## config.mk

```make
export PLATFORM = asap7
export DESIGN_NAME = reorder_buffer_flat
export DESIGN_NICKNAME = d
export VERILOG_FILES = /design/src/rtl/rob_pkg.sv /design/src/rtl/reorder_buffer_if.sv /design/src/rtl/rob_ptr_ctrl.sv /design/src/rtl/reorder_buffer.sv /design/src/flat_wrapper.sv
export SDC_FILE = /design/constraint.sdc
export NUM_CORES = 2
export LEC_CHECK = 0
export ABC_CLOCK_PERIOD_IN_PS = 1890
export BUFFER_PORTS_ARGS = -buffer_cell BUFx2_ASAP7_75t_R
export CORE_ASPECT_RATIO = 0.9
export CORE_MARGIN = 2
export CORE_UTILIZATION = 60
export CORNER = TC
export CTS_CLUSTER_SIZE = 20
export DETAILED_ROUTE_END_ITERATION = 16
export PLACE_DENSITY = 0.79
export RECOVER_POWER = 50
export SLEW_MARGIN = 20
export SYNTH_ARGS = -nofsm -noshare
export SYNTH_HDL_FRONTEND = slang
export SYNTH_HIERARCHICAL = 1
export SYNTH_MINIMUM_KEEP_SIZE = 0
export SYNTH_SLANG_ARGS = --single-unit
```

## constraint.sdc

```tcl
# times in ps, capacitances in fF
create_clock -name Clk -period 1890 [get_ports Clk]
set_input_delay 189 -clock Clk [delete_from_list [all_inputs] [get_ports Clk]]
set_output_delay 189 -clock Clk [all_outputs]
set_load 5 [all_outputs]
```

## src/rtl/rob_pkg.sv

```systemverilog
// Shared reorder-buffer types and sizing constants.
// DEPTH must equal 2**TAG_W so pointer arithmetic wraps for free.
package rob_pkg;
   localparam int DEPTH  = 32;
   localparam int TAG_W  = 5;
   localparam int DATA_W = 32;
   localparam int REG_W  = 5;
   localparam int CNT_W  = TAG_W + 1;

   typedef logic [TAG_W-1:0] rob_ptr_t;
   typedef logic [CNT_W-1:0] rob_cnt_t;

   typedef struct packed {
      logic              valid;
      logic              complete;
      logic [REG_W-1:0]  rd;
      logic              reg_write;
      logic              is_store;
      logic              is_branch;
      logic              pred_taken;
      logic              actual_taken;
      logic [DATA_W-1:0] data;
   } rob_entry_t;
endpackage

```

## src/rtl/reorder_buffer_if.sv

```systemverilog
// Dispatch, CDB and retire bundle between the reorder buffer and its neighbours.
// master = dispatch/back-end side, slave = reorder buffer.
interface reorder_buffer_if;
   import rob_pkg::*;

   logic              Dispatch_Valid;
   logic [REG_W-1:0]  Dispatch_Rd_Reg;
   logic              Dispatch_Reg_Write;
   logic              Dispatch_Is_Store;
   logic              Dispatch_Is_Branch;
   logic              Dispatch_Pred_Taken;
   rob_ptr_t          ROB_Alloc_Tag;
   logic              ROB_Full;
   logic              ROB_Empty;

   rob_ptr_t          CDB_Tag;
   logic [DATA_W-1:0] CDB_Data;
   logic              CDB_Valid;
   logic              CDB_Branch;
   logic              CDB_Branch_Taken;

   logic              Retire_Valid;
   rob_ptr_t          Retire_Tag;
   logic [REG_W-1:0]  Retire_Rd_Reg;
   logic              Retire_Reg_Write;
   logic [DATA_W-1:0] Retire_Data;
   logic              RB_Store_Ready;
   logic              RB_Flush_Valid;

   modport master (
      output Dispatch_Valid, Dispatch_Rd_Reg, Dispatch_Reg_Write, Dispatch_Is_Store,
             Dispatch_Is_Branch, Dispatch_Pred_Taken,
             CDB_Tag, CDB_Data, CDB_Valid, CDB_Branch, CDB_Branch_Taken,
      input  ROB_Alloc_Tag, ROB_Full, ROB_Empty,
             Retire_Valid, Retire_Tag, Retire_Rd_Reg, Retire_Reg_Write, Retire_Data,
             RB_Store_Ready, RB_Flush_Valid
   );

   modport slave (
      input  Dispatch_Valid, Dispatch_Rd_Reg, Dispatch_Reg_Write, Dispatch_Is_Store,
             Dispatch_Is_Branch, Dispatch_Pred_Taken,
             CDB_Tag, CDB_Data, CDB_Valid, CDB_Branch, CDB_Branch_Taken,
      output ROB_Alloc_Tag, ROB_Full, ROB_Empty,
             Retire_Valid, Retire_Tag, Retire_Rd_Reg, Retire_Reg_Write, Retire_Data,
             RB_Store_Ready, RB_Flush_Valid
   );
endinterface

```

## src/rtl/rob_ptr_ctrl.sv

```systemverilog
// Head/tail/count bookkeeping for the reorder buffer; full/empty are combinational from count.
// A flush collapses the buffer to empty just past the retiring head.
module rob_ptr_ctrl
   import rob_pkg::*;
(
   input  logic     clk,
   input  logic     rst_n,
   input  logic     alloc,
   input  logic     retire,
   input  logic     flush,
   output rob_ptr_t head,
   output rob_ptr_t tail,
   output logic     full,
   output logic     empty
);
   rob_cnt_t count;

   always_ff @(posedge clk or negedge rst_n) begin
      if (!rst_n) begin
         head  <= '0;
         tail  <= '0;
         count <= '0;
      end else if (flush) begin
         // flush always coincides with the branch retiring, so both pointers land past it
         head  <= head + 1'b1;
         tail  <= head + 1'b1;
         count <= '0;
      end else begin
         if (alloc)
            tail <= tail + 1'b1;
         if (retire)
            head <= head + 1'b1;
         if (alloc && !retire)
            count <= count + 1'b1;
         else if (retire && !alloc)
            count <= count - 1'b1;
      end
   end

   assign full  = (count == rob_cnt_t'(DEPTH));
   assign empty = (count == '0);
endmodule

```

## src/rtl/reorder_buffer.sv

```systemverilog
// In-order retirement buffer: allocates at tail, captures CDB results, retires one per cycle at head.
// Retire/flush/store-ready outputs are registered one cycle after the retire edge.
module reorder_buffer
   import rob_pkg::*;
(
   input logic             Clk,
   input logic             Rst,
   reorder_buffer_if.slave rob
);
   rob_entry_t ent [DEPTH];
   rob_entry_t head_ent;
   rob_ptr_t   head, tail;
   logic       full, empty;
   logic       retire_now, flush_now, alloc;

   logic              ret_valid, ret_reg_write, store_ready, flush_valid;
   rob_ptr_t          ret_tag;
   logic [REG_W-1:0]  ret_rd;
   logic [DATA_W-1:0] ret_data;

   rob_ptr_ctrl u_ptr (
      .clk    (Clk),
      .rst_n  (Rst),
      .alloc  (alloc),
      .retire (retire_now),
      .flush  (flush_now),
      .head   (head),
      .tail   (tail),
      .full   (full),
      .empty  (empty)
   );

   assign head_ent   = ent[head];
   assign retire_now = head_ent.valid && head_ent.complete;
   assign flush_now  = retire_now && head_ent.is_branch &&
                       (head_ent.actual_taken != head_ent.pred_taken);
   assign alloc      = rob.Dispatch_Valid && !full && !flush_now;

   always_ff @(posedge Clk or negedge Rst) begin
      if (!Rst) begin
         for (int i = 0; i < DEPTH; i++)
            ent[i] <= '0;
      end else if (flush_now) begin
         // wrong-path entries and any same-cycle CDB result are dropped wholesale
         for (int i = 0; i < DEPTH; i++) begin
            ent[i].valid    <= 1'b0;
            ent[i].complete <= 1'b0;
         end
      end else begin
         if (rob.CDB_Valid && ent[rob.CDB_Tag].valid) begin
            ent[rob.CDB_Tag].complete <= 1'b1;
            ent[rob.CDB_Tag].data     <= rob.CDB_Data;
            if (rob.CDB_Branch)
               ent[rob.CDB_Tag].actual_taken <= rob.CDB_Branch_Taken;
         end
         if (retire_now) begin
            ent[head].valid    <= 1'b0;
            ent[head].complete <= 1'b0;
         end
         // tail never aliases a live entry while alloc is permitted
         if (alloc)
            ent[tail] <= '{valid:        1'b1,
                           complete:     rob.Dispatch_Is_Store,
                           rd:           rob.Dispatch_Rd_Reg,
                           reg_write:    rob.Dispatch_Reg_Write,
                           is_store:     rob.Dispatch_Is_Store,
                           is_branch:    rob.Dispatch_Is_Branch,
                           pred_taken:   rob.Dispatch_Pred_Taken,
                           actual_taken: 1'b0,
                           data:         '0};
      end
   end

   always_ff @(posedge Clk or negedge Rst) begin
      if (!Rst) begin
         ret_valid     <= 1'b0;
         ret_reg_write <= 1'b0;
         store_ready   <= 1'b0;
         flush_valid   <= 1'b0;
         ret_tag       <= '0;
         ret_rd        <= '0;
         ret_data      <= '0;
      end else begin
         ret_valid     <= retire_now;
         ret_reg_write <= retire_now && head_ent.reg_write && !head_ent.is_store;
         store_ready   <= retire_now && head_ent.is_store;
         flush_valid   <= flush_now;
         if (retire_now) begin
            ret_tag  <= head;
            ret_rd   <= head_ent.rd;
            ret_data <= head_ent.data;
         end
      end
   end

   assign rob.ROB_Alloc_Tag    = tail;
   assign rob.ROB_Full         = full;
   assign rob.ROB_Empty        = empty;
   assign rob.Retire_Valid     = ret_valid;
   assign rob.Retire_Tag       = ret_tag;
   assign rob.Retire_Rd_Reg    = ret_rd;
   assign rob.Retire_Reg_Write = ret_reg_write;
   assign rob.Retire_Data      = ret_data;
   assign rob.RB_Store_Ready   = store_ready;
   assign rob.RB_Flush_Valid   = flush_valid;
endmodule

```

## src/flat_wrapper.sv

```systemverilog
// flat-port wrapper written by rule: the top's interface ports become plain ports
module reorder_buffer_flat import rob_pkg::*;
  (Clk, Rst, rob_Dispatch_Valid, rob_Dispatch_Rd_Reg, rob_Dispatch_Reg_Write, rob_Dispatch_Is_Store, rob_Dispatch_Is_Branch, rob_Dispatch_Pred_Taken, rob_CDB_Tag, rob_CDB_Data, rob_CDB_Valid, rob_CDB_Branch, rob_CDB_Branch_Taken, rob_ROB_Alloc_Tag, rob_ROB_Full, rob_ROB_Empty, rob_Retire_Valid, rob_Retire_Tag, rob_Retire_Rd_Reg, rob_Retire_Reg_Write, rob_Retire_Data, rob_RB_Store_Ready, rob_RB_Flush_Valid);
  reorder_buffer_if rob_i ();
  input logic Clk;
  input logic Rst;
  input wire logic [$bits(rob_i.Dispatch_Valid)-1:0] rob_Dispatch_Valid;
  input wire logic [$bits(rob_i.Dispatch_Rd_Reg)-1:0] rob_Dispatch_Rd_Reg;
  input wire logic [$bits(rob_i.Dispatch_Reg_Write)-1:0] rob_Dispatch_Reg_Write;
  input wire logic [$bits(rob_i.Dispatch_Is_Store)-1:0] rob_Dispatch_Is_Store;
  input wire logic [$bits(rob_i.Dispatch_Is_Branch)-1:0] rob_Dispatch_Is_Branch;
  input wire logic [$bits(rob_i.Dispatch_Pred_Taken)-1:0] rob_Dispatch_Pred_Taken;
  input wire logic [$bits(rob_i.CDB_Tag)-1:0] rob_CDB_Tag;
  input wire logic [$bits(rob_i.CDB_Data)-1:0] rob_CDB_Data;
  input wire logic [$bits(rob_i.CDB_Valid)-1:0] rob_CDB_Valid;
  input wire logic [$bits(rob_i.CDB_Branch)-1:0] rob_CDB_Branch;
  input wire logic [$bits(rob_i.CDB_Branch_Taken)-1:0] rob_CDB_Branch_Taken;
  output wire logic [$bits(rob_i.ROB_Alloc_Tag)-1:0] rob_ROB_Alloc_Tag;
  output wire logic [$bits(rob_i.ROB_Full)-1:0] rob_ROB_Full;
  output wire logic [$bits(rob_i.ROB_Empty)-1:0] rob_ROB_Empty;
  output wire logic [$bits(rob_i.Retire_Valid)-1:0] rob_Retire_Valid;
  output wire logic [$bits(rob_i.Retire_Tag)-1:0] rob_Retire_Tag;
  output wire logic [$bits(rob_i.Retire_Rd_Reg)-1:0] rob_Retire_Rd_Reg;
  output wire logic [$bits(rob_i.Retire_Reg_Write)-1:0] rob_Retire_Reg_Write;
  output wire logic [$bits(rob_i.Retire_Data)-1:0] rob_Retire_Data;
  output wire logic [$bits(rob_i.RB_Store_Ready)-1:0] rob_RB_Store_Ready;
  output wire logic [$bits(rob_i.RB_Flush_Valid)-1:0] rob_RB_Flush_Valid;
  assign rob_i.Dispatch_Valid = rob_Dispatch_Valid;
  assign rob_i.Dispatch_Rd_Reg = rob_Dispatch_Rd_Reg;
  assign rob_i.Dispatch_Reg_Write = rob_Dispatch_Reg_Write;
  assign rob_i.Dispatch_Is_Store = rob_Dispatch_Is_Store;
  assign rob_i.Dispatch_Is_Branch = rob_Dispatch_Is_Branch;
  assign rob_i.Dispatch_Pred_Taken = rob_Dispatch_Pred_Taken;
  assign rob_i.CDB_Tag = rob_CDB_Tag;
  assign rob_i.CDB_Data = rob_CDB_Data;
  assign rob_i.CDB_Valid = rob_CDB_Valid;
  assign rob_i.CDB_Branch = rob_CDB_Branch;
  assign rob_i.CDB_Branch_Taken = rob_CDB_Branch_Taken;
  assign rob_ROB_Alloc_Tag = rob_i.ROB_Alloc_Tag;
  assign rob_ROB_Full = rob_i.ROB_Full;
  assign rob_ROB_Empty = rob_i.ROB_Empty;
  assign rob_Retire_Valid = rob_i.Retire_Valid;
  assign rob_Retire_Tag = rob_i.Retire_Tag;
  assign rob_Retire_Rd_Reg = rob_i.Retire_Rd_Reg;
  assign rob_Retire_Reg_Write = rob_i.Retire_Reg_Write;
  assign rob_Retire_Data = rob_i.Retire_Data;
  assign rob_RB_Store_Ready = rob_i.RB_Store_Ready;
  assign rob_RB_Flush_Valid = rob_i.RB_Flush_Valid;
  reorder_buffer u_core (.Clk(Clk), .Rst(Rst), .rob(rob_i));
endmodule
```

==> metrics.md <==
| Metric | Value |
|---|---|
| Num Clock Sinks | `~1500` |
| Fin crit period | `around 1300 ps` |
| Critical path origin | `u_core/u_ptr/head[1]` |
| Fin nets | `9443` |
| Critical R2R Launch | `u_core/u_ptr/head[1]` |
| Max cap viols | `2` |
| Clk pwr share | `between 10% and 20%` |
| Psw | `1690 uW` |
| Status | `finished with violations` |
| Sequential Area | `approximately 560 um^2` |
| Hold path startpoint | `u_core/rob.Retire_Tag[0]` |
| Via density per instance | `around 9.3` |
| Setup TNS | `0 ps` |
| Crit path DAT | `roughly 1400 ps` |
| Worst vdd ir | `2.03 mV` |
| Fin crit share | `between 60 and 70%` |
| Slew @ Worst Pin | `~580 ps` |
| Share of cells above drive strength 1 | `a little under a third` |
| Clock-pin slew on the worst setup and hold paths | `16 ps` |
| Clk root buf | `BUFx16f` |
| Synth Warn # | `34` |
| Switching Share | `between 30 and 40%` |
| Die area | `between 2000 and 2500 um^2` |
| Setup violators final | `0` |
| H-tree Lvls | `3` |
| Initial Utilization | `between 60% and 70%` |
| Worst Hold Class | `flip-flop to flip-flop` |
| Synth unique cells | `38` |
| CTS tree | `built` |
| Area Overhead vs Synth | `5.87%` |
| Failing checks | `max-capacitance violations, max-slew violations` |
| Filler instances | `between 9000 and 10000` |
| Place WS | `676 ps` |
| Worst-skew pair later-pin latency | `~100 ps` |
| Final clock skew | `~14 ps` |
| Commonest non-fill, non-tap cell in the layout | `OA211x2` |
| DRT Pass-1 Iters | `5` |
| Antenna Nets Post-Route | `0` |
| Routed len/inst | `approximately 3.5 um` |
| Power density over the cells | `3770 nW/um^2` |
| Multi-input logic area | `519 um^2` |
| Input/output buffers | `approximately 100` |
| GPL Wtd Cong | `between 0.6 and 0.7` |
| Most frequent cells in the layout | `OA211x2, DFFASRHQNx1, TIEHIx1, NAND2x1, INVx1` |
| DP Wirelength | `just under 20000 um` |
| Die X-Extent | `50.8 um` |
| Total Wirelength | `34400 um` |
| Post_cts resized | `0` |
| Core box area | `between 1500 and 2000 um^2` |
| Int Power | `approximately 3000 uW` |
| FFs w/ async S/R, synth | `100%` |
| Max FO, Critical Path | `70` |
| Startpoint types | `flip-flop` |
| Largest net degree at the start of global routing | `around 130` |
| Row count | `155` |
| CTS buffer count | `83` |
| Cell Area, Placed | `around 1200 um^2` |
| Post-Syn Area | `about 1200 um^2` |
| Vias in the first global route | `roughly 77000` |
| Achievable Freq | `~0.79 GHz` |
| Critical path class | `flip-flop to flip-flop` |
| Seq cells post-synth | `approximately 1500` |
| Post-CTS Repair Setup Buffers | `0` |
| Register share of total power | `~37%` |
| Cts hold-fix bufs | `0` |
| Pins Over Slew Limit | `between 600 and 700` |
| Unrepaired setup endpoints after global routing | `false` |
| Grt total ovfl | `0` |
| First-pass GRT wire length | `about 50000 um` |
| GRT Overall Usage | `16.9%` |
| Setup ws final | `roughly 620 ps` |
| Die Height | `approximately 46 um` |
| DR iter-0 viols | `between 3000 and 4000` |
| Inserted Diodes | `0` |
| Worst slew margin | `-79.8%` |
| Synth Area per Inst | `0.140 um^2` |
| Final hold viol count | `0` |
| Clock Tree Buf Depth | `3` |
| Final Util | `about 64%` |
| Sequential cell area fraction in the yosys report | `a little under half` |
| Combinational power share | `between 40 and 50%` |
| LEAKAGE | `~0.87 uW` |
| Via Count | `slightly above 90000` |
| Setup crit end kind | `flip-flop` |
| # IOs | `105` |
| WHS | `slightly above 60 ps` |
| Worst EP required | `1975 ps` |
| Syn Inst Count | `8467` |
| Final Instance Area | `around 1300 um^2` |
| Primary FF master, synth | `DFFASRHQNx1` |
| DRC violations left | `0` |
## flip-flops by register name, indices dropped and copies added, names as in the netlist
signal / flops
u_core/ent: 1408
u_core/rob.Retire_Data: 32
u_core/u_ptr/count: 6
u_core/rob.Retire_Rd_Reg: 5
u_core/rob.Retire_Tag: 5
u_core/u_ptr/head: 5
u_core/u_ptr/tail: 5
u_core/rob.RB_Flush_Valid: 1
u_core/rob.RB_Store_Ready: 1
u_core/rob.Retire_Reg_Write: 1
u_core/rob.Retire_Valid: 1
## cells in the mapped netlist, drive strengths merged (2+ instances only)
master,number,area [um^2]
BUF,880,67.3
AND4,26,2.65
AO211,2,0.467
OR4,57,5.82
AO21,792,69.5
OA211,1638,191
AOI21,12,1.40
AO32,47,5.48
OA21,535,54.6
AOI211,3,0.525
OR3,58,5.07
INV,933,40.9
AND2,163,14.3
AND3,74,6.47
AOI221,4,0.816
OR5,47,5.48
XNOR2,15,2.43
OR2,69,6.04
AND5,5,0.583
NOR2,110,9.62
DFFASRHQN,1470,557
NAND2,1441,126
TIEHI,2,0.0875
XOR2,4,0.642
OAI21,76,8.86
## stage by stage
stage	std cells	power, uW
floorplan	9935	3650
global placement	9685	3890
detailed placement	9685	3920
CTS	9779	4670
global route	9788	4840
finish	9788	4730
## cell type report
cell class / instances / share of cell area, %
multi-input combinational: 5182 / 41.4
sequential: 1470 / 44.5
tie: 1470 / 5.13
timing repair buffer: 251 / 1.87
inverter: 933 / 3.28
tap: 388 / 0.903
clock buffer: 92 / 2.94
clock inverter: 2 / 0.0233
## layer usage
layer / track usage, % / vias up / share of wire (%) / wire (um)
M2: 38.5 / 49400 / 26 / 9020
M7: 0.203 / - / 0.14 / 49
M6: 0.0723 / 6 / 0.22 / 77
M1: - / 29300 / - / -
M3: 34.1 / 11400 / 48 / 16400
M4: 7.41 / 946 / 22 / 7690
M5: 3.13 / 74 / 3.2 / 1100
## power groups by stage
stage / clock [uW] / sequential (uW) / combinational (uW)
floorplan: 0 / 1710 / 1950
global placement: 0 / 1730 / 2150
detailed placement: 0 / 1740 / 2180
CTS: 755 / 1720 / 2190
global route: 781 / 1740 / 2310
finish: 761 / 1730 / 2240
## kinds of logic (layout without fill, tap and decap cells)
family	Yosys count	in the layout	share of synthesized area [%]
compound gates	3112	3112	28.1
simple gates	2051	2051	15.4
buf+inv	1813	1278	9.14
flops	1470	1470	47.1
xor+xnor	19	19	0.260
other cells	2	1470	0.00739
## critical path: stages (launching register included)
cell and delay [ps]:
DFFASRHQNx1 85, INVx4 59, BUFx3 114, BUFx6f 60
BUFx3 106, NOR2x1 30, AO21x1 28, AO32x1 31
OR5x1 42, OR4x1 41, XNOR2x2 30, BUFx3 51
NAND2x2 128, INVx2 156, INVx1 97, AND3x1 43
AO21x1 18
## path summary, 6_finish.rpt
kind | end | slack (ps) | cells after the start
hold / removal | u_core/rob.Retire_Tag[0] | 60 | 1
max in group asynchronous | u_core/ent[1355] | 815 | 5
hold reg to reg | u_core/rob.Retire_Tag[0] | 60 | 1
setup / recovery | u_core/u_ptr/tail[1] | 622 | 16
min in group asynchronous | u_core/ent[576] | 167 | 1
setup reg to reg | u_core/u_ptr/tail[1] | 622 | 16
Note: power is estimated with default switching activity, not from simulation.
